--- config.mk ---
export PLATFORM = asap7
export DESIGN_NAME = fpga_link_master_flat
export DESIGN_NICKNAME = d
export VERILOG_FILES = /design/src/rtl/fpga_link_pkg.sv /design/src/rtl/fpga_link_if.sv /design/src/rtl/fpga_link_sync.sv /design/src/rtl/fpga_link_master.sv /design/src/flat_wrapper.sv
export SDC_FILE = /design/constraint.sdc
export NUM_CORES = 1
export LEC_CHECK = 0
export ABC_CLOCK_PERIOD_IN_PS = 210
export BUFFER_PORTS_ARGS = -buffer_cell BUFx2_ASAP7_75t_R
export CAP_MARGIN = 20
export CORE_MARGIN = 1
export CORE_UTILIZATION = 54
export CORNER = BC
export CTS_CLUSTER_SIZE = 8
export DETAILED_ROUTE_END_ITERATION = 8
export PLACE_DENSITY = 0.78
export SETUP_SLACK_MARGIN = 40.0
export SYNTH_ARGS = -nofsm -noshare
export SYNTH_HDL_FRONTEND = slang
export SYNTH_HIERARCHICAL = 1
export SYNTH_MINIMUM_KEEP_SIZE = 0
export SYNTH_SLANG_ARGS = --single-unit
--- constraint.sdc ---
# times in ps, capacitances in fF
create_clock -name clk -period 210 [get_ports clk]
set_input_delay 42 -clock clk [delete_from_list [all_inputs] [get_ports clk]]
set_output_delay 42 -clock clk [all_outputs]
set_load 2 [all_outputs]
--- src/rtl/fpga_link_pkg.sv ---
// Shared types and default timing for the inter-FPGA strobe link master.
package fpga_link_pkg;

  localparam int LINK_DATA_W     = 8;
  localparam int LINK_SETUP_CYC  = 2;
  localparam int LINK_STROBE_CYC = 4;
  localparam int LINK_HOLD_CYC   = 2;
  localparam int LINK_TURN_CYC   = 2;
  localparam int LINK_CNT_W      = 4;

  typedef enum logic [2:0] {
    ST_IDLE      = 3'd0,
    ST_WR_SETUP  = 3'd1,
    ST_WR_STROBE = 3'd2,
    ST_WR_HOLD   = 3'd3,
    ST_RD_STROBE = 3'd4,
    ST_RD_TURN   = 3'd5
  } link_state_t;

  // True when every phase length meets its minimum and fits the counter.
  // STROBE needs at least 3 cycles so the 2-flop read synchronizer settles.
  function automatic bit link_cfg_ok(input int setup, input int strobe,
                                     input int hold, input int turn,
                                     input int cnt_w);
    int lim;
    lim = 32'sd1 << cnt_w;
    return (setup >= 32'sd1) && (strobe >= 32'sd3) && (hold >= 32'sd1) &&
           (turn >= 32'sd1) && (setup < lim) && (strobe < lim) &&
           (hold < lim) && (turn < lim);
  endfunction

endpackage

--- src/rtl/fpga_link_if.sv ---
// Request/response handshake plus split-tristate link signals of the link master.
interface fpga_link_if;
  import fpga_link_pkg::*;

  logic                   req_valid;
  logic                   req_ready;
  logic                   req_write;
  logic [LINK_DATA_W-1:0] req_wdata;
  logic                   done;
  logic [LINK_DATA_W-1:0] rsp_rdata;
  logic                   link_w;
  logic                   link_r;
  logic [LINK_DATA_W-1:0] link_data_o;
  logic                   link_data_oe;
  logic [LINK_DATA_W-1:0] link_data_i;

  // View of the link master itself.
  modport master (
    input  req_valid, req_write, req_wdata, link_data_i,
    output req_ready, done, rsp_rdata, link_w, link_r, link_data_o, link_data_oe
  );

  // View of the requester / pad side that talks to the master.
  modport slave (
    output req_valid, req_write, req_wdata, link_data_i,
    input  req_ready, done, rsp_rdata, link_w, link_r, link_data_o, link_data_oe
  );

endinterface

--- src/rtl/fpga_link_sync.sv ---
// Two-flop synchronizer bringing the asynchronous DATA pad into the clk domain.
module fpga_link_sync #(
  parameter int W = 8
) (
  input  logic         clk,
  input  logic         rst,
  input  logic [W-1:0] d_i,
  output logic [W-1:0] q_o
);

  logic [W-1:0] meta_q, meta_d;
  logic [W-1:0] sync_q, sync_d;

  // Shift the pad value one stage per clock.
  always_comb begin
    meta_d = d_i;
    sync_d = meta_q;
  end

  // Synchronizer flops, cleared on reset.
  always_ff @(posedge clk) begin
    if (rst) begin
      meta_q <= {W{1'b0}};
      sync_q <= {W{1'b0}};
    end else begin
      meta_q <= meta_d;
      sync_q <= sync_d;
    end
  end

  assign q_o = sync_q;

endmodule

--- src/rtl/fpga_link_master.sv ---
// Upper-FPGA master for the W/R/DATA strobe link: turns one register request
// into setup/strobe/hold (write) or strobe/turnaround (read) timing.
module fpga_link_master
  import fpga_link_pkg::*;
#(
  parameter int SETUP_CYC  = LINK_SETUP_CYC,
  parameter int STROBE_CYC = LINK_STROBE_CYC,
  parameter int HOLD_CYC   = LINK_HOLD_CYC,
  parameter int TURN_CYC   = LINK_TURN_CYC,
  parameter int CNT_W      = LINK_CNT_W
) (
  input  logic       clk,
  input  logic       rst,
  fpga_link_if.master bus
);

  if (!link_cfg_ok(SETUP_CYC, STROBE_CYC, HOLD_CYC, TURN_CYC, CNT_W)) begin : g_cfg_err
    $error("fpga_link_master: illegal timing parameters");
  end

  // The counter is loaded with N-1 on state entry and the phase ends at zero.
  localparam logic [CNT_W-1:0] CNT_ZERO    = {CNT_W{1'b0}};
  localparam logic [CNT_W-1:0] CNT_ONE     = {{(CNT_W-1){1'b0}}, 1'b1};
  localparam logic [CNT_W-1:0] SETUP_LOAD  = CNT_W'(SETUP_CYC - 32'sd1);
  localparam logic [CNT_W-1:0] STROBE_LOAD = CNT_W'(STROBE_CYC - 32'sd1);
  localparam logic [CNT_W-1:0] HOLD_LOAD   = CNT_W'(HOLD_CYC - 32'sd1);
  localparam logic [CNT_W-1:0] TURN_LOAD   = CNT_W'(TURN_CYC - 32'sd1);

  link_state_t            state_q, state_d;
  logic [CNT_W-1:0]       cnt_q, cnt_d;
  logic                   link_w_q, link_w_d;
  logic                   link_r_q, link_r_d;
  logic                   data_oe_q, data_oe_d;
  logic [LINK_DATA_W-1:0] data_o_q, data_o_d;
  logic                   done_q, done_d;
  logic [LINK_DATA_W-1:0] rsp_rdata_q, rsp_rdata_d;
  logic                   req_ready_q, req_ready_d;

  logic                   accept_s;
  logic                   cnt_zero_s;
  logic [LINK_DATA_W-1:0] sync_data_s;

  fpga_link_sync #(.W(LINK_DATA_W)) u_sync (
    .clk (clk),
    .rst (rst),
    .d_i (bus.link_data_i),
    .q_o (sync_data_s)
  );

  assign accept_s   = bus.req_valid & req_ready_q;
  assign cnt_zero_s = (cnt_q == CNT_ZERO);

  // State and phase-counter registers.
  always_ff @(posedge clk) begin
    if (rst) begin
      state_q <= ST_IDLE;
      cnt_q   <= CNT_ZERO;
    end else begin
      state_q <= state_d;
      cnt_q   <= cnt_d;
    end
  end

  // Next state: advance a phase when its counter expires, reload on entry.
  always_comb begin
    state_d = state_q;
    cnt_d   = cnt_q;
    case (state_q)
      ST_IDLE: begin
        if (accept_s) begin
          if (bus.req_write) begin
            state_d = ST_WR_SETUP;
            cnt_d   = SETUP_LOAD;
          end else begin
            state_d = ST_RD_STROBE;
            cnt_d   = STROBE_LOAD;
          end
        end else begin
          state_d = ST_IDLE;
          cnt_d   = CNT_ZERO;
        end
      end
      ST_WR_SETUP: begin
        if (cnt_zero_s) begin
          state_d = ST_WR_STROBE;
          cnt_d   = STROBE_LOAD;
        end else begin
          cnt_d   = cnt_q - CNT_ONE;
        end
      end
      ST_WR_STROBE: begin
        if (cnt_zero_s) begin
          state_d = ST_WR_HOLD;
          cnt_d   = HOLD_LOAD;
        end else begin
          cnt_d   = cnt_q - CNT_ONE;
        end
      end
      ST_WR_HOLD: begin
        if (cnt_zero_s) begin
          state_d = ST_IDLE;
          cnt_d   = CNT_ZERO;
        end else begin
          cnt_d   = cnt_q - CNT_ONE;
        end
      end
      ST_RD_STROBE: begin
        if (cnt_zero_s) begin
          state_d = ST_RD_TURN;
          cnt_d   = TURN_LOAD;
        end else begin
          cnt_d   = cnt_q - CNT_ONE;
        end
      end
      ST_RD_TURN: begin
        if (cnt_zero_s) begin
          state_d = ST_IDLE;
          cnt_d   = CNT_ZERO;
        end else begin
          cnt_d   = cnt_q - CNT_ONE;
        end
      end
      default: begin
        state_d = ST_IDLE;
        cnt_d   = CNT_ZERO;
      end
    endcase
  end

  // Outputs are decoded from the upcoming state so every pin comes from a flop
  // and lines up with the state it belongs to.
  always_comb begin
    link_w_d    = (state_d == ST_WR_STROBE);
    link_r_d    = (state_d == ST_RD_STROBE);
    data_oe_d   = (state_d == ST_WR_SETUP) || (state_d == ST_WR_STROBE) ||
                  (state_d == ST_WR_HOLD);
    req_ready_d = (state_d == ST_IDLE);
    done_d      = cnt_zero_s && ((state_q == ST_WR_HOLD) || (state_q == ST_RD_TURN));
    if (accept_s && bus.req_write) begin
      data_o_d = bus.req_wdata;
    end else if (data_oe_d) begin
      data_o_d = data_o_q;
    end else begin
      data_o_d = {LINK_DATA_W{1'b0}};
    end
    // Sample the synchronized pad on the edge closing the last strobe cycle.
    if ((state_q == ST_RD_STROBE) && cnt_zero_s) begin
      rsp_rdata_d = sync_data_s;
    end else begin
      rsp_rdata_d = rsp_rdata_q;
    end
  end

  // Output registers.
  always_ff @(posedge clk) begin
    if (rst) begin
      link_w_q    <= 1'b0;
      link_r_q    <= 1'b0;
      data_oe_q   <= 1'b0;
      data_o_q    <= {LINK_DATA_W{1'b0}};
      done_q      <= 1'b0;
      rsp_rdata_q <= {LINK_DATA_W{1'b0}};
      req_ready_q <= 1'b1;
    end else begin
      link_w_q    <= link_w_d;
      link_r_q    <= link_r_d;
      data_oe_q   <= data_oe_d;
      data_o_q    <= data_o_d;
      done_q      <= done_d;
      rsp_rdata_q <= rsp_rdata_d;
      req_ready_q <= req_ready_d;
    end
  end

  assign bus.link_w       = link_w_q;
  assign bus.link_r       = link_r_q;
  assign bus.link_data_oe = data_oe_q;
  assign bus.link_data_o  = data_o_q;
  assign bus.done         = done_q;
  assign bus.rsp_rdata    = rsp_rdata_q;
  assign bus.req_ready    = req_ready_q;

endmodule

--- src/flat_wrapper.sv ---
// flat-port wrapper written by rule: the top's interface ports become plain ports
module fpga_link_master_flat import fpga_link_pkg::*;
#(
  parameter int SETUP_CYC  = LINK_SETUP_CYC,
  parameter int STROBE_CYC = LINK_STROBE_CYC,
  parameter int HOLD_CYC   = LINK_HOLD_CYC,
  parameter int TURN_CYC   = LINK_TURN_CYC,
  parameter int CNT_W      = LINK_CNT_W
)
  (clk, rst, bus_req_valid, bus_req_write, bus_req_wdata, bus_link_data_i, bus_req_ready, bus_done, bus_rsp_rdata, bus_link_w, bus_link_r, bus_link_data_o, bus_link_data_oe);
  fpga_link_if bus_i ();
  input  logic clk;
  input  logic rst;
  input wire logic [$bits(bus_i.req_valid)-1:0] bus_req_valid;
  input wire logic [$bits(bus_i.req_write)-1:0] bus_req_write;
  input wire logic [$bits(bus_i.req_wdata)-1:0] bus_req_wdata;
  input wire logic [$bits(bus_i.link_data_i)-1:0] bus_link_data_i;
  output wire logic [$bits(bus_i.req_ready)-1:0] bus_req_ready;
  output wire logic [$bits(bus_i.done)-1:0] bus_done;
  output wire logic [$bits(bus_i.rsp_rdata)-1:0] bus_rsp_rdata;
  output wire logic [$bits(bus_i.link_w)-1:0] bus_link_w;
  output wire logic [$bits(bus_i.link_r)-1:0] bus_link_r;
  output wire logic [$bits(bus_i.link_data_o)-1:0] bus_link_data_o;
  output wire logic [$bits(bus_i.link_data_oe)-1:0] bus_link_data_oe;
  assign bus_i.req_valid = bus_req_valid;
  assign bus_i.req_write = bus_req_write;
  assign bus_i.req_wdata = bus_req_wdata;
  assign bus_i.link_data_i = bus_link_data_i;
  assign bus_req_ready = bus_i.req_ready;
  assign bus_done = bus_i.done;
  assign bus_rsp_rdata = bus_i.rsp_rdata;
  assign bus_link_w = bus_i.link_w;
  assign bus_link_r = bus_i.link_r;
  assign bus_link_data_o = bus_i.link_data_o;
  assign bus_link_data_oe = bus_i.link_data_oe;
  fpga_link_master #(.SETUP_CYC(SETUP_CYC), .STROBE_CYC(STROBE_CYC), .HOLD_CYC(HOLD_CYC), .TURN_CYC(TURN_CYC), .CNT_W(CNT_W)) u_core (.clk(clk), .rst(rst), .bus(bus_i));
endmodule
Word level (Yosys, flattened, before mapping)
Cells that the tools add are included.
{ "totals": {"out_inout_bits": 21, "reg_bits": 44, "wordCells": 49} }
{ "classes": {"mux": 15, "reduce_logical": 11, "n_eq_ne": 10, "add_sub_neg": 1, "n_bitwise": 1} }
{ "ops": {"columns": ["operator", "count"], "rows": [
  ["3-bit 2-to-1 mux", 6],
  ["8-bit 2-to-1 mux", 2],
  ["4-bit one-hot mux with 4 select lines", 1],
  ["3-bit one-hot mux with 5 select lines", 1],
  ["3-bit by 2-bit equality test with 1-bit output (second input constant)", 4],
  ["4-bit 2-to-1 mux", 3],
  ["3-bit equality test (second input constant)", 3],
  ["3-bit by 1-bit equality test with 1-bit output (second input constant)", 2],
  ["3-bit zero test", 2],
  ["4-bit zero test", 1],
  ["2-bit 2-to-1 mux", 2],
  ["2-bit OR reduction", 2],
  ["4-bit by 1-bit subtractor with 4-bit output (second input constant)", 1],
  ["1-bit logical AND", 3],
  ["1-bit logical OR", 3],
  ["2-bit inequality test (second input constant)", 1],
  ["1-bit AND", 1]
]} }

Depth between registers and ports, before layout
Gate-level depths: netlist (run 1).
{ "depth": {"depth_word": 8, "mapped_depth": 7, "depth_no_buf": 5} }

By module
Netlist (run 1), hierarchy kept.
{ "by_module_without_submodules": {"columns": ["mod", "seq_area_each_um2", "cells_each", "n_inst", "area_per_inst_um2"], "rows": [
  ["fpga_link_master", 8.165, 139, 1, 18.021],
  ["fpga_link_sync", 4.666, 42, 1, 7.290]
]} }

Worst setup path before layout (run 1)
OpenSTA, ideal clock, no wires.
{ "synth_path": {"kind": "reg2reg", "startpoint": "register u_core.state_q[1]", "endpoint": "register u_core.rsp_rdata_q[6], in the netlist u_core/bus.rsp_rdata[6]", "stages_incl_launch_ff": 8, "n_path_buf": 3, "arrival_ps": 153.9, "synth_period_minus_slack_ps": 169.1, "slack_ps": 40.9, "path_cell_list": "DFFHQNx1 -> BUFx6f -> NAND2x2 -> OR5x1 -> BUFx6f -> BUFx12f -> NAND2x1 -> OA211x2"} }
{ "synth_between": {"elab_chain_cells": 2} }
{ "synth_lines": {"columns": ["item", "line_no", "text"], "rows": [
  ["from (decl)", "fpga_link_master.sv:29", "link_state_t state_q, state_d;"],
  ["from (signal assigned)", "fpga_link_master.sv:59", "state_q <= state_d;"],
  ["3-bit equality test", "fpga_link_master.sv:147", "if ((state_q == ST_RD_STROBE) && cnt_zero_s) begin"],
  ["1-bit logical AND", "fpga_link_master.sv:147", null],
  ["to (signal assigned)", "fpga_link_master.sv:162", "rsp_rdata_q <= {LINK_DATA_W{1'b0}};"],
  ["to (signal assigned)", "fpga_link_master.sv:170", "rsp_rdata_q <= rsp_rdata_d;"],
  ["to (decl)", "fpga_link_master.sv:36", "logic [LINK_DATA_W-1:0] rsp_rdata_q, rsp_rdata_d;"]
]} }
No other way between the ends.
A chain may end at the register's enable or synchronous reset.

Worst setup path in the final report (run 1)
{ "layout_path": {"startpoint": "register u_core.state_q[0]", "endpoint": "register u_core.req_ready_q, in the netlist u_core/bus.req_ready"} }
{ "layout_between": {"elab_chain_cells": 4, "word_cells_on_any_way": 13, "cone_classes": "eq/ne: 5; mux: 5; reduce/logical: 3"} }
{ "layout_lines": {"columns": ["item", "line_no", "text"], "rows": [
  ["3-bit equality test or 3-bit by 2-bit equality test with 1-bit output (tied branches)", "fpga_link_master.sv:68", "case (state_q)"],
  ["2-bit OR reduction (no source line)", null, null],
  ["3-bit one-hot mux with 5 select lines (*)", "fpga_link_master.sv:68", null],
  ["3-bit zero test (*)", "fpga_link_master.sv:137", "req_ready_d = (state_d == ST_IDLE);"],
  ["to (signal assigned)", "fpga_link_master.sv:171", "req_ready_q <= req_ready_d;"],
  ["to (decl)", "fpga_link_master.sv:37", "logic req_ready_q, req_ready_d;"]
]} }
Mark *: on every way between the ends. The rest lies on a longest branch, timed or not.

==> reports/metrics.csv, run 1 <==
metric,value,unit
status,finished clean,
rr_worst_depth,5,
p_comb_share,34.6,%
final_layout_size_suffix_gt1_share,43.70,%
sequentialPowerShare,43.5,%
start_util,55.11,%
critPathCaptureType,flop,
power_switching,0.3093,mW
avgSynthCellArea,0.1398,um2
clock-sinks,44,
placed_cells,267,
setup.worst_path.class,reg2reg,
rsz0062_at_grt,false,
grt_start_max_net_pins,17,
row_count,25,
placed_cell_area,28.81,um2
synthAdderAreaFrac,0,%
yosys_warnings,34,
drt_iter0_markers,30,
crit_arrival,210,ps
setup_ws,44.52,ps
drc,0,
cts_tree,built,
synth-xor-area-share,0,%
syn_nets,201,
ctsHtreeMaxLevel,2,
p_total,0.9855,mW
hpwlAfterDp,283.5,um
post-route-util,68.32,%
areaGrowthSynthToFinish,23.96,%
clk_pin_slew,32,ps
vias_per_cell,5.549,
synth_seq_area_share,50.69,%
finalCritPeriodShare,78.80,%
die_x,8.846,um
crit_path_start_kind,flop,
rr_endpoint,u_core/bus.req_ready,
layout_min_cycle_time,165.5,ps
fmax,6043,MHz
drv_slew,0,
power.density,31410,mW/mm2
overflow,0,
die_area,78.25,um2
clock_latency,42,ps
async_reset_ff_share,0,%
crit_fanout,5,
ant_nets,0,
post_drt_wl_per_cell,1.396,um
holdWs,8.034,ps
setup_tns,0,ps
holdBufCountCts,0,
netlist_instances,181,
gp_congestion,0.5023,
synth_flop_cell,DFFHQNx1,
tightest_slew,43.10,ps
max_cap_viol_count,0,
numCtsBuffers,5,
synthSimpleGateAreaFrac,23.50,%
r2r_start,u_core/state_q[0],
via_count,1598,
vdd_drop_max,0.006100,V
grt_pass1_vias,1575,
grt_pass1_wl,635,um
rrSetupSlack,45,ps
setup_viol,0,
cellLeakagePower,20.84,nW
drtPass1Iterations,3,
core_area,45.93,um2
clock_path_buffers,2,
cts-root-buf,BUFx2,
n_fill_cell,232,
routed_wirelength,402,um
design_area,31.38,um2
skew,3.729,ps
n_antenna_cell,0,
ys_ff_latch,44,
synth_cell_types,29,
grt_usage,6.451,%
dp_slack,27.71,ps
final_cell_mix,"45 x BUFx2, 40 x DFFHQNx1, 39 x INVx1",
synth_comb_area_leader,simple AND/OR/NAND/NOR gates,
layoutNonFillerInstCount,288,
worstPathRequired,254,ps
p_clk_share,21.8,%
port_buffers,40,
final_net_count,257,
p_int,0.6761,mW
hold_end,u_core/u_sync/meta_q[2],
die_h,8.846,um
layout_commonest_cell,BUFx2,
hold_viol,0,
hp-class,in2reg,
whs_path_depth,2,
sw_frac_of_total,31.39,%
slew_headroom,86.53,%
io_pins,41,
synth_compound_area_share,13.19,%
hp-start,bus_link_data_i[2],
netlist_area,25.31,um2
worst max-delay path by stage:
stage	startpoint	to	slack (ps)
5_1_grt	u_core/state_q[1]	u_core/bus.link_data_o[1]	39
3_5_place_dp	u_core/state_q[1]	u_core/bus.rsp_rdata[5]	28
4_1_cts	u_core/state_q[0]	u_core/bus.rsp_rdata[5]	41
6_report	u_core/state_q[0]	u_core/bus.req_ready	45
2_1_floorplan	u_core/state_q[1]	u_core/bus.rsp_rdata[6]	41
3_3_place_gp	u_core/state_q[1]	u_core/bus.rsp_rdata[1]	29
flip-flops by register name, indices dropped and copies added, names as in the netlist:
signal / cells
u_core/bus.link_w: 1
u_core/bus.rsp_rdata: 8
u_core/state_q: 3
u_core/u_sync/meta_q: 8
u_core/cnt_q: 4
u_core/u_sync/q_o: 8
u_core/bus.req_ready: 1
u_core/bus.link_data_oe: 1
u_core/bus.link_data_o: 8
u_core/bus.link_r: 1
u_core/bus.done: 1
final cells by class:
| cell class | instances | area [um2] | share of cell area, % |
|---|---|---|---|
| clock buffers | 6 | 0.8019 | 2.556 |
| repair buffers | 57 | 4.636 | 14.78 |
| inverters | 42 | 1.968 | 6.273 |
| flip-flops and latches | 44 | 12.89 | 41.08 |
| multi-input cells | 87 | 9.433 | 30.07 |
| clock inverters | 2 | 0.1895 | 0.6041 |
| well taps | 50 | 1.458 | 4.647 |
synthesized netlist by cell type (2+ instances only):
master	instances	area (um2)
NOR2x1	12	1.050
AND3x1	5	0.4374
BUFx2	2	0.1458
AO32x1	8	0.9331
OA211x2	12	1.400
BUFx12f	2	0.5249
AND2x4	8	1.166
AND4x1	2	0.2041
AND2x2	4	0.3499
BUFx6f	3	0.4374
OR4x1	2	0.2041
INVx1	39	1.706
NAND2x1	13	1.137
OR3x1	7	0.6124
DFFHQNx1	44	12.83
NAND3x1	2	0.3208
OA22x2	2	0.2916
AO21x1	2	0.1750
INVx2	2	0.1166
power groups by stage:
stage	sequential [mW]	combinational, mW	clock (mW)
after floorplan	0.427	0.260	0
after global placement	0.448	0.267	0
after detailed placement	0.448	0.269	0
after CTS	0.431	0.301	0.218
after global routing	0.432	0.355	0.227
final	0.429	0.341	0.215
routing by layer:
metal	vias up	GRT usage (%)	wire length (um)
M1	691	-	-
M2	811	12.81	151
M3	75	12.65	201
M4	21	3.727	35
M5	0	2.288	14
M6	0	0	0
M7	-	0	0
cell families after synthesis:
family	Yosys count
AND/OR/NAND/NOR	59
buffers and inverters	50
flip-flops	44
AO/OA/AOI/OAI	28
timing repair:
action | CTS | global route
setup endpoints to repair | 18 | 19
setup buffers | 6 | 6
cloned | 0 | 1
pin swaps | 0 | 6
resized for setup | 4 | 6
worst max-delay path, stage by stage, from the launching register on:
cell and delay (ps):
DFFHQNx2 57, BUFx6f 18, NAND3x2 10, OR4x1 27, OA211x2 30, OA211x2 24
(Power assumes the default switching activity.)
==> inputs of run 2 (changes only) <==
- ABC_CLOCK_PERIOD_IN_PS: 210 -> 170
- clock period: 210 -> 170 ps (I/O delays scaled with it)
==> reports/metrics.csv, run 2 (synthesis gave the netlist of run 1 again) <==
metric,value,unit,change
setup_ws,10.56,ps,was 44.52 ps
cts-root-buf,BUFx2,,unchanged
setup.worst_path.class,reg2reg,,unchanged
rsz0062_at_grt,true,,was false
routed_wirelength,439,um,was 402 um
ant_nets,0,,unchanged
power.density,36800,mW/mm2,was 31410 mW/mm2
ctsHtreeMaxLevel,2,,unchanged
final_cell_mix,"45 x BUFx3, 43 x DFFHQNx1, 39 x INVx1",,"was 45 x BUFx2, 40 x DFFHQNx1, 39 x INVx1"
worstPathRequired,203,ps,was 254 ps
grt_pass1_vias,1564,,was 1575
setup_tns,0,ps,unchanged
drtPass1Iterations,2,,was 3
via_count,1771,,was 1598
die_x,8.846,um,unchanged
layout_commonest_cell,BUFx3,,was BUFx2
n_antenna_cell,0,,unchanged
drv_slew,0,,unchanged
slew_headroom,88.76,%,was 86.53%
final_net_count,281,,was 257
finalCritPeriodShare,93.79,%,was 78.80%
grt_pass1_wl,678,um,was 635 um
hpwlAfterDp,288,um,was 283.5 um
max_cap_viol_count,0,,unchanged
crit_arrival,192,ps,was 210 ps
crit_fanout,8,,was 5
layout_min_cycle_time,159.4,ps,was 165.5 ps
skew,4.466,ps,was 3.729 ps
start_util,55.11,%,unchanged
n_fill_cell,205,,was 232
overflow,0,,unchanged
cts_tree,built,,unchanged
die_h,8.846,um,unchanged
crit_path_start_kind,flop,,unchanged
cellLeakagePower,23.79,nW,was 20.84 nW
hold_viol,0,,unchanged
clock_latency,41,ps,was 42 ps
io_pins,41,,unchanged
gp_congestion,0.5301,,was 0.5023
numCtsBuffers,5,,unchanged
row_count,25,,unchanged
clock-sinks,44,,unchanged
die_area,78.25,um2,unchanged
status,finished clean,,unchanged
fmax,6272,MHz,was 6043 MHz
post_drt_wl_per_cell,1.407,um,was 1.396 um
vias_per_cell,5.676,,was 5.549
post-route-util,73.71,%,was 68.32%
p_total,1.246,mW,was 0.9855 mW
critPathCaptureType,flop,,unchanged
final_layout_size_suffix_gt1_share,49.62,%,was 43.70%
hp-class,in2reg,,unchanged
clock_path_buffers,2,,unchanged
grt_usage,6.966,%,was 6.451%
holdWs,5.237,ps,was 8.034 ps
vdd_drop_max,0.006903,V,was 0.006100 V
grt_start_max_net_pins,17,,unchanged
clk_pin_slew,32,ps,about the same
dp_slack,9.250,ps,was 27.71 ps
areaGrowthSynthToFinish,33.76,%,was 23.96%
tightest_slew,35.96,ps,was 43.10 ps
port_buffers,40,,unchanged
drc,0,,unchanged
core_area,45.93,um2,unchanged
drt_iter0_markers,18,,was 30
setup_viol,0,,unchanged
-- run 2: changes by cell type in the layout (fill, tap and decap cells not counted), sizes merged --
cell / previous run / this run
BUF: 63 / 87
-- run 2: what timing repair did --
action	4_1_cts	5_1_grt
pin swaps	10	11
endpoints found under the hold margin	0	8
gates resized for setup	29	2
setup endpoints to repair	47	49
setup buffers	17	5
hold buffers	0	8
gates cloned	1	0
-- run 2: area by class of cell --
cell class,instances,area [um2],area share [%]
multi-input cells,87,9.783,28.90
clock buffers,6,0.4811,1.421
inverters,42,1.968,5.814
clock inverters,2,0.1750,0.5168
well taps,50,1.458,4.307
flip-flops and latches,44,12.85,37.94
repair buffers,81,7.144,21.10
-- run 2: worst paths after layout --
check	slack, ps	startpoint	endpoint	depth (start not counted)
max	11	u_core/cnt_q[3]	u_core/bus.rsp_rdata[1]	5
min	5	bus_req_wdata[1]	u_core/bus.link_data_o[1]	2
max reg2reg	11	u_core/cnt_q[3]	u_core/bus.rsp_rdata[1]	5
min reg2reg	34	u_core/u_sync/meta_q[3]	u_core/u_sync/q_o[3]	1
-- run 2: per-stage QoR --
step | std cells | instance area, um2
global placement | 273 | 29.86
floorplan | 181 | 25.65
finish | 312 | 33.85
detailed placement | 273 | 29.86
CTS | 299 | 32.70
global route | 312 | 33.85
-- run 2: per-layer routing --
layer,global-route usage [%],routed length (um),part of all wire (%)
M4,3.781,42,9.6
M5,2.511,16,3.6
M7,0,0,0
M2,13.95,161,37
M6,0,0,0
M3,13.76,219,50
-- run 2: where the power goes --
group / internal, mW / leakage, nW / switching [mW] / total, mW
registers: 0.480 / 7.18 / 0.0296 / 0.509
clock network: 0.0629 / 0.435 / 0.133 / 0.196
logic: 0.298 / 16.2 / 0.242 / 0.540
-- run 2: critical path: stages (launching register included) --
cell and delay (ps):
DFFHQNx1 50, INVx1 12, OR5x1 40, BUFx6f 20, NAND2x1 9, OA211x2 19
==> inputs of run 3 (changes only) <==
- ABC_AREA: default -> 1
- CORE_MARGIN: 1 -> 1.5
- CORE_UTILIZATION: 54 -> 55
==> reports/metrics.csv, run 3 <==
metric,value,unit,change
placed_cells,306,,was 273
core_area,47.75,um2,was 45.93 um2
critPathLaunch,u_core/state_q[1],,was u_core/cnt_q[3]
rsz0062_at_grt,true,,unchanged
layoutNonFillerInstCount,355,,was 312
synthSimpleGateAreaFrac,31.18,%,was 23.50%
setup_ws,-0.6689,ps,was 10.56 ps
cts-root-buf,BUFx2,,unchanged
rrSetupSlack,-0.7,ps,was 11 ps
vias_per_cell,5.265,,was 5.676
hp-start,bus_link_data_i[6],,was bus_req_wdata[1]
power.density,37110,mW/mm2,was 36800 mW/mm2
layout_commonest_cell,BUFx3,,unchanged
crit_chain,"AND2x4, NAND2x2, NOR2x2, NOR2x1, OAI21x1, BUFx6f, NAND3x1, AOI21x1",,"was INVx1, OR5x1, BUFx6f, NAND2x1, OA211x2"
drc,0,,unchanged
netlist_instances,209,,was 181
n_fill_cell,216,,was 205
layout_min_cycle_time,170.7,ps,was 159.4 ps
synth_compound_area_share,11.37,%,was 13.19%
tightest_slew,96.75,ps,was 35.96 ps
synth_comb_area_leader,simple AND/OR/NAND/NOR gates,,unchanged
worst_path_dominant_cell_family,simple AND/OR/NAND/NOR gates,,was flip-flops
ctsHtreeMaxLevel,2,,unchanged
hold_end,u_core/u_sync/meta_q[6],,was u_core/bus.link_data_o[1]
port_buffers,40,,unchanged
yosys_warnings,34,,unchanged
netlist_area,27.96,um2,was 25.31 um2
overflow,0,,unchanged
drtPass1Iterations,4,,was 2
grt_usage,6.009,%,was 6.966%
hold_viol,0,,unchanged
setup_viol,5,,was 0
numCtsBuffers,5,,unchanged
clock-sinks,44,,unchanged
drt_iter0_markers,33,,was 18
rr_worst_depth,8,,was 5
cp_slowest_cell,DFFHQNx2,,was DFFHQNx1
synth_top_area_share,45.88,%,was 50.69%
start_util,58.56,%,was 55.11%
synth_flop_cell,DFFHQNx1,,unchanged
worstPathRequired,207,ps,was 203 ps
io_pins,41,,unchanged
dp_slack,-7.478,ps,was 9.250 ps
gp_congestion,0.5093,,was 0.5301
critPathMaxStageDelay,51,ps,was 50 ps
violations,setup timing,,
ff_latch_area,12.85,um2,unchanged
cts_tree,built,,unchanged
vdd_drop_max,0.01110,V,was 0.006903 V
ys_ff_latch,44,,unchanged
whs_path_depth,3,,was 2
synth_seq_area_share,45.88,%,was 50.69%
fmax,5859,MHz,was 6272 MHz
syn_nets,229,,was 201
slew_headroom,69.77,%,was 88.76%
hpwlAfterDp,323.2,um,was 288 um
avgSynthCellArea,0.1338,um2,was 0.1398 um2
grt_start_max_net_pins,26,,was 17
grt_pass1_wl,788,um,was 678 um
crit_path_start_kind,flop,,unchanged
setup_tns,-2.380,ps,was 0 ps
cp_num_buf_inv,1,,was 2
status,"complete, but fails checks",,was finished clean
via_count,1869,,was 1771
r2r_start,u_core/state_q[1],,was u_core/cnt_q[3]
synth_top_cell_by_area,DFFHQNx1,,unchanged
clock_path_buffers,2,,unchanged
crit_arrival,208,ps,was 192 ps
critPathCaptureType,flop,,unchanged
skew,4.320,ps,was 4.466 ps
async_reset_ff_share,0,%,unchanged
die_h,10.13,um,was 8.846 um
areaGrowthSynthToFinish,37.59,%,was 33.76%
hp-class,in2reg,,unchanged
yosysMostFrequentCell,INVx1,,was DFFHQNx1
max_cap_viol_count,0,,unchanged
finalCritPeriodShare,100.4,%,was 93.79%
clock_latency,41,ps,about the same
grt_pass1_vias,1811,,was 1564
synthAdderAreaFrac,0,%,unchanged
n_antenna_cell,0,,unchanged
final_cell_mix,"63 x BUFx3, 43 x DFFHQNx1, 39 x INVx1",,"was 45 x BUFx3, 43 x DFFHQNx1, 39 x INVx1"
holdWs,2.806,ps,was 5.237 ps
clk_pin_slew,32,ps,about the same
row_count,25,,unchanged
synth.area.top_cells,"DFFHQNx1 46%, INVx1 7.8%, NAND2x1 7.5%",,"was DFFHQNx1 51%, INVx1 6.7%, OA211x2 5.5%"
routed_wirelength,501,um,was 439 um
die_area,102.6,um2,was 78.25 um2
post_drt_wl_per_cell,1.411,um,was 1.407 um
drv_slew,0,,unchanged
synth_common_cells,"50 x INVx1, 44 x DFFHQNx1, 24 x NAND2x1, 15 x NOR2x1, 14 x NOR2x2",,"was 44 x DFFHQNx1, 39 x INVx1, 13 x NAND2x1, 12 x NOR2x1, 12 x OA211x2"
multi_input_area,12.80,um2,was 9.783 um2
die_x,10.13,um,was 8.846 um
final_net_count,324,,was 281
rr_endpoint,u_core/bus.link_data_o[1],,was u_core/bus.rsp_rdata[1]
p_total,1.428,mW,was 1.246 mW
final_layout_size_suffix_gt1_share,52.46,%,was 49.62%
synth-xor-area-share,0,%,unchanged
crit_fanout,8,,unchanged
ant_nets,0,,unchanged
setup.worst_path.class,reg2reg,,unchanged
cellLeakagePower,26.45,nW,was 23.79 nW
synth_cell_types,25,,was 29
run 3: cell types whose count changed after synthesis, moves of 4 or more:
cell,delta
AOI21x1,+9
NAND3x1,+6
OA211x2,-4
AO32x1,-7
NAND2x1,+11
OR3x1,-7
NOR2x2,+14
INVx1,+11
AND2x4,-8
run 3: kinds of logic after synthesis:
logic type	Yosys count
buf+inv	59
compound gates	27
simple gates	79
flops	44
run 3: how the worst max path moves through the flow:
stage	endpoint	slack, ps	cells after the start
floorplan	u_core/bus.link_data_o[0]	-1	8
global placement	u_core/bus.link_data_o[6]	-5	8
detailed placement	u_core/bus.link_data_o[0]	-7	8
CTS	u_core/bus.link_data_o[7]	1	8
global route	u_core/bus.link_data_o[7]	-6	8
finish	u_core/bus.link_data_o[1]	-0.7	8
run 3: area by class of cell:
| cell class | count | share of cell area, % |
|---|---|---|
| Clock inverter | 2 | 0.4547 |
| Multi-Input combinational cell | 107 | 33.27 |
| Sequential cell | 44 | 33.38 |
| Clock buffer | 6 | 1.250 |
| Timing Repair Buffer | 94 | 21.33 |
| Inverter | 52 | 6.518 |
| Tap cell | 50 | 3.789 |
run 3: routing by layer:
layer	up-vias	track usage (%)	wire length, um
M7	-	0	0
M6	0	0	0
M3	98	12.29	255
M5	0	1.668	18
M2	935	12.03	186
M1	815	-	-
M4	21	3.183	40
run 3: what timing repair did:
| action | 4_1_cts | 5_1_grt |
|---|---|---|
| gates cloned | 1 | 0 |
| setup buffers | 24 | 10 |
| hold endpoints to repair | 3 | 3 |
| pin swaps | 19 | 11 |
| setup endpoints to repair | 49 | 49 |
| hold buffers | 3 | 3 |
| resized for setup | 36 | 9 |
run 3: worst reg2reg max path: stages, from the launching register on:
cell and delay, ps:
DFFHQNx2 51, AND2x4 22, NAND2x2 12, NOR2x2 15, NOR2x1 14, OAI21x1 13, BUFx6f 19, NAND3x1 14
AOI21x1 8
run 3: per-stage QoR:
stage	utilization (%)	cell area [um2]
after floorplan	-	28.23
after global placement	69.01	32.95
after detailed placement	69.01	32.95
after CTS	77.04	36.79
after global routing	80.58	38.48
final	80.58	38.48
run 3: power by group:
part | total [mW] | switching (mW) | internal, mW | leakage, nW
registers | 0.515 | 0.0339 | 0.481 | 7.19
clock network | 0.198 | 0.134 | 0.0632 | 0.435
logic | 0.715 | 0.375 | 0.341 | 18.8
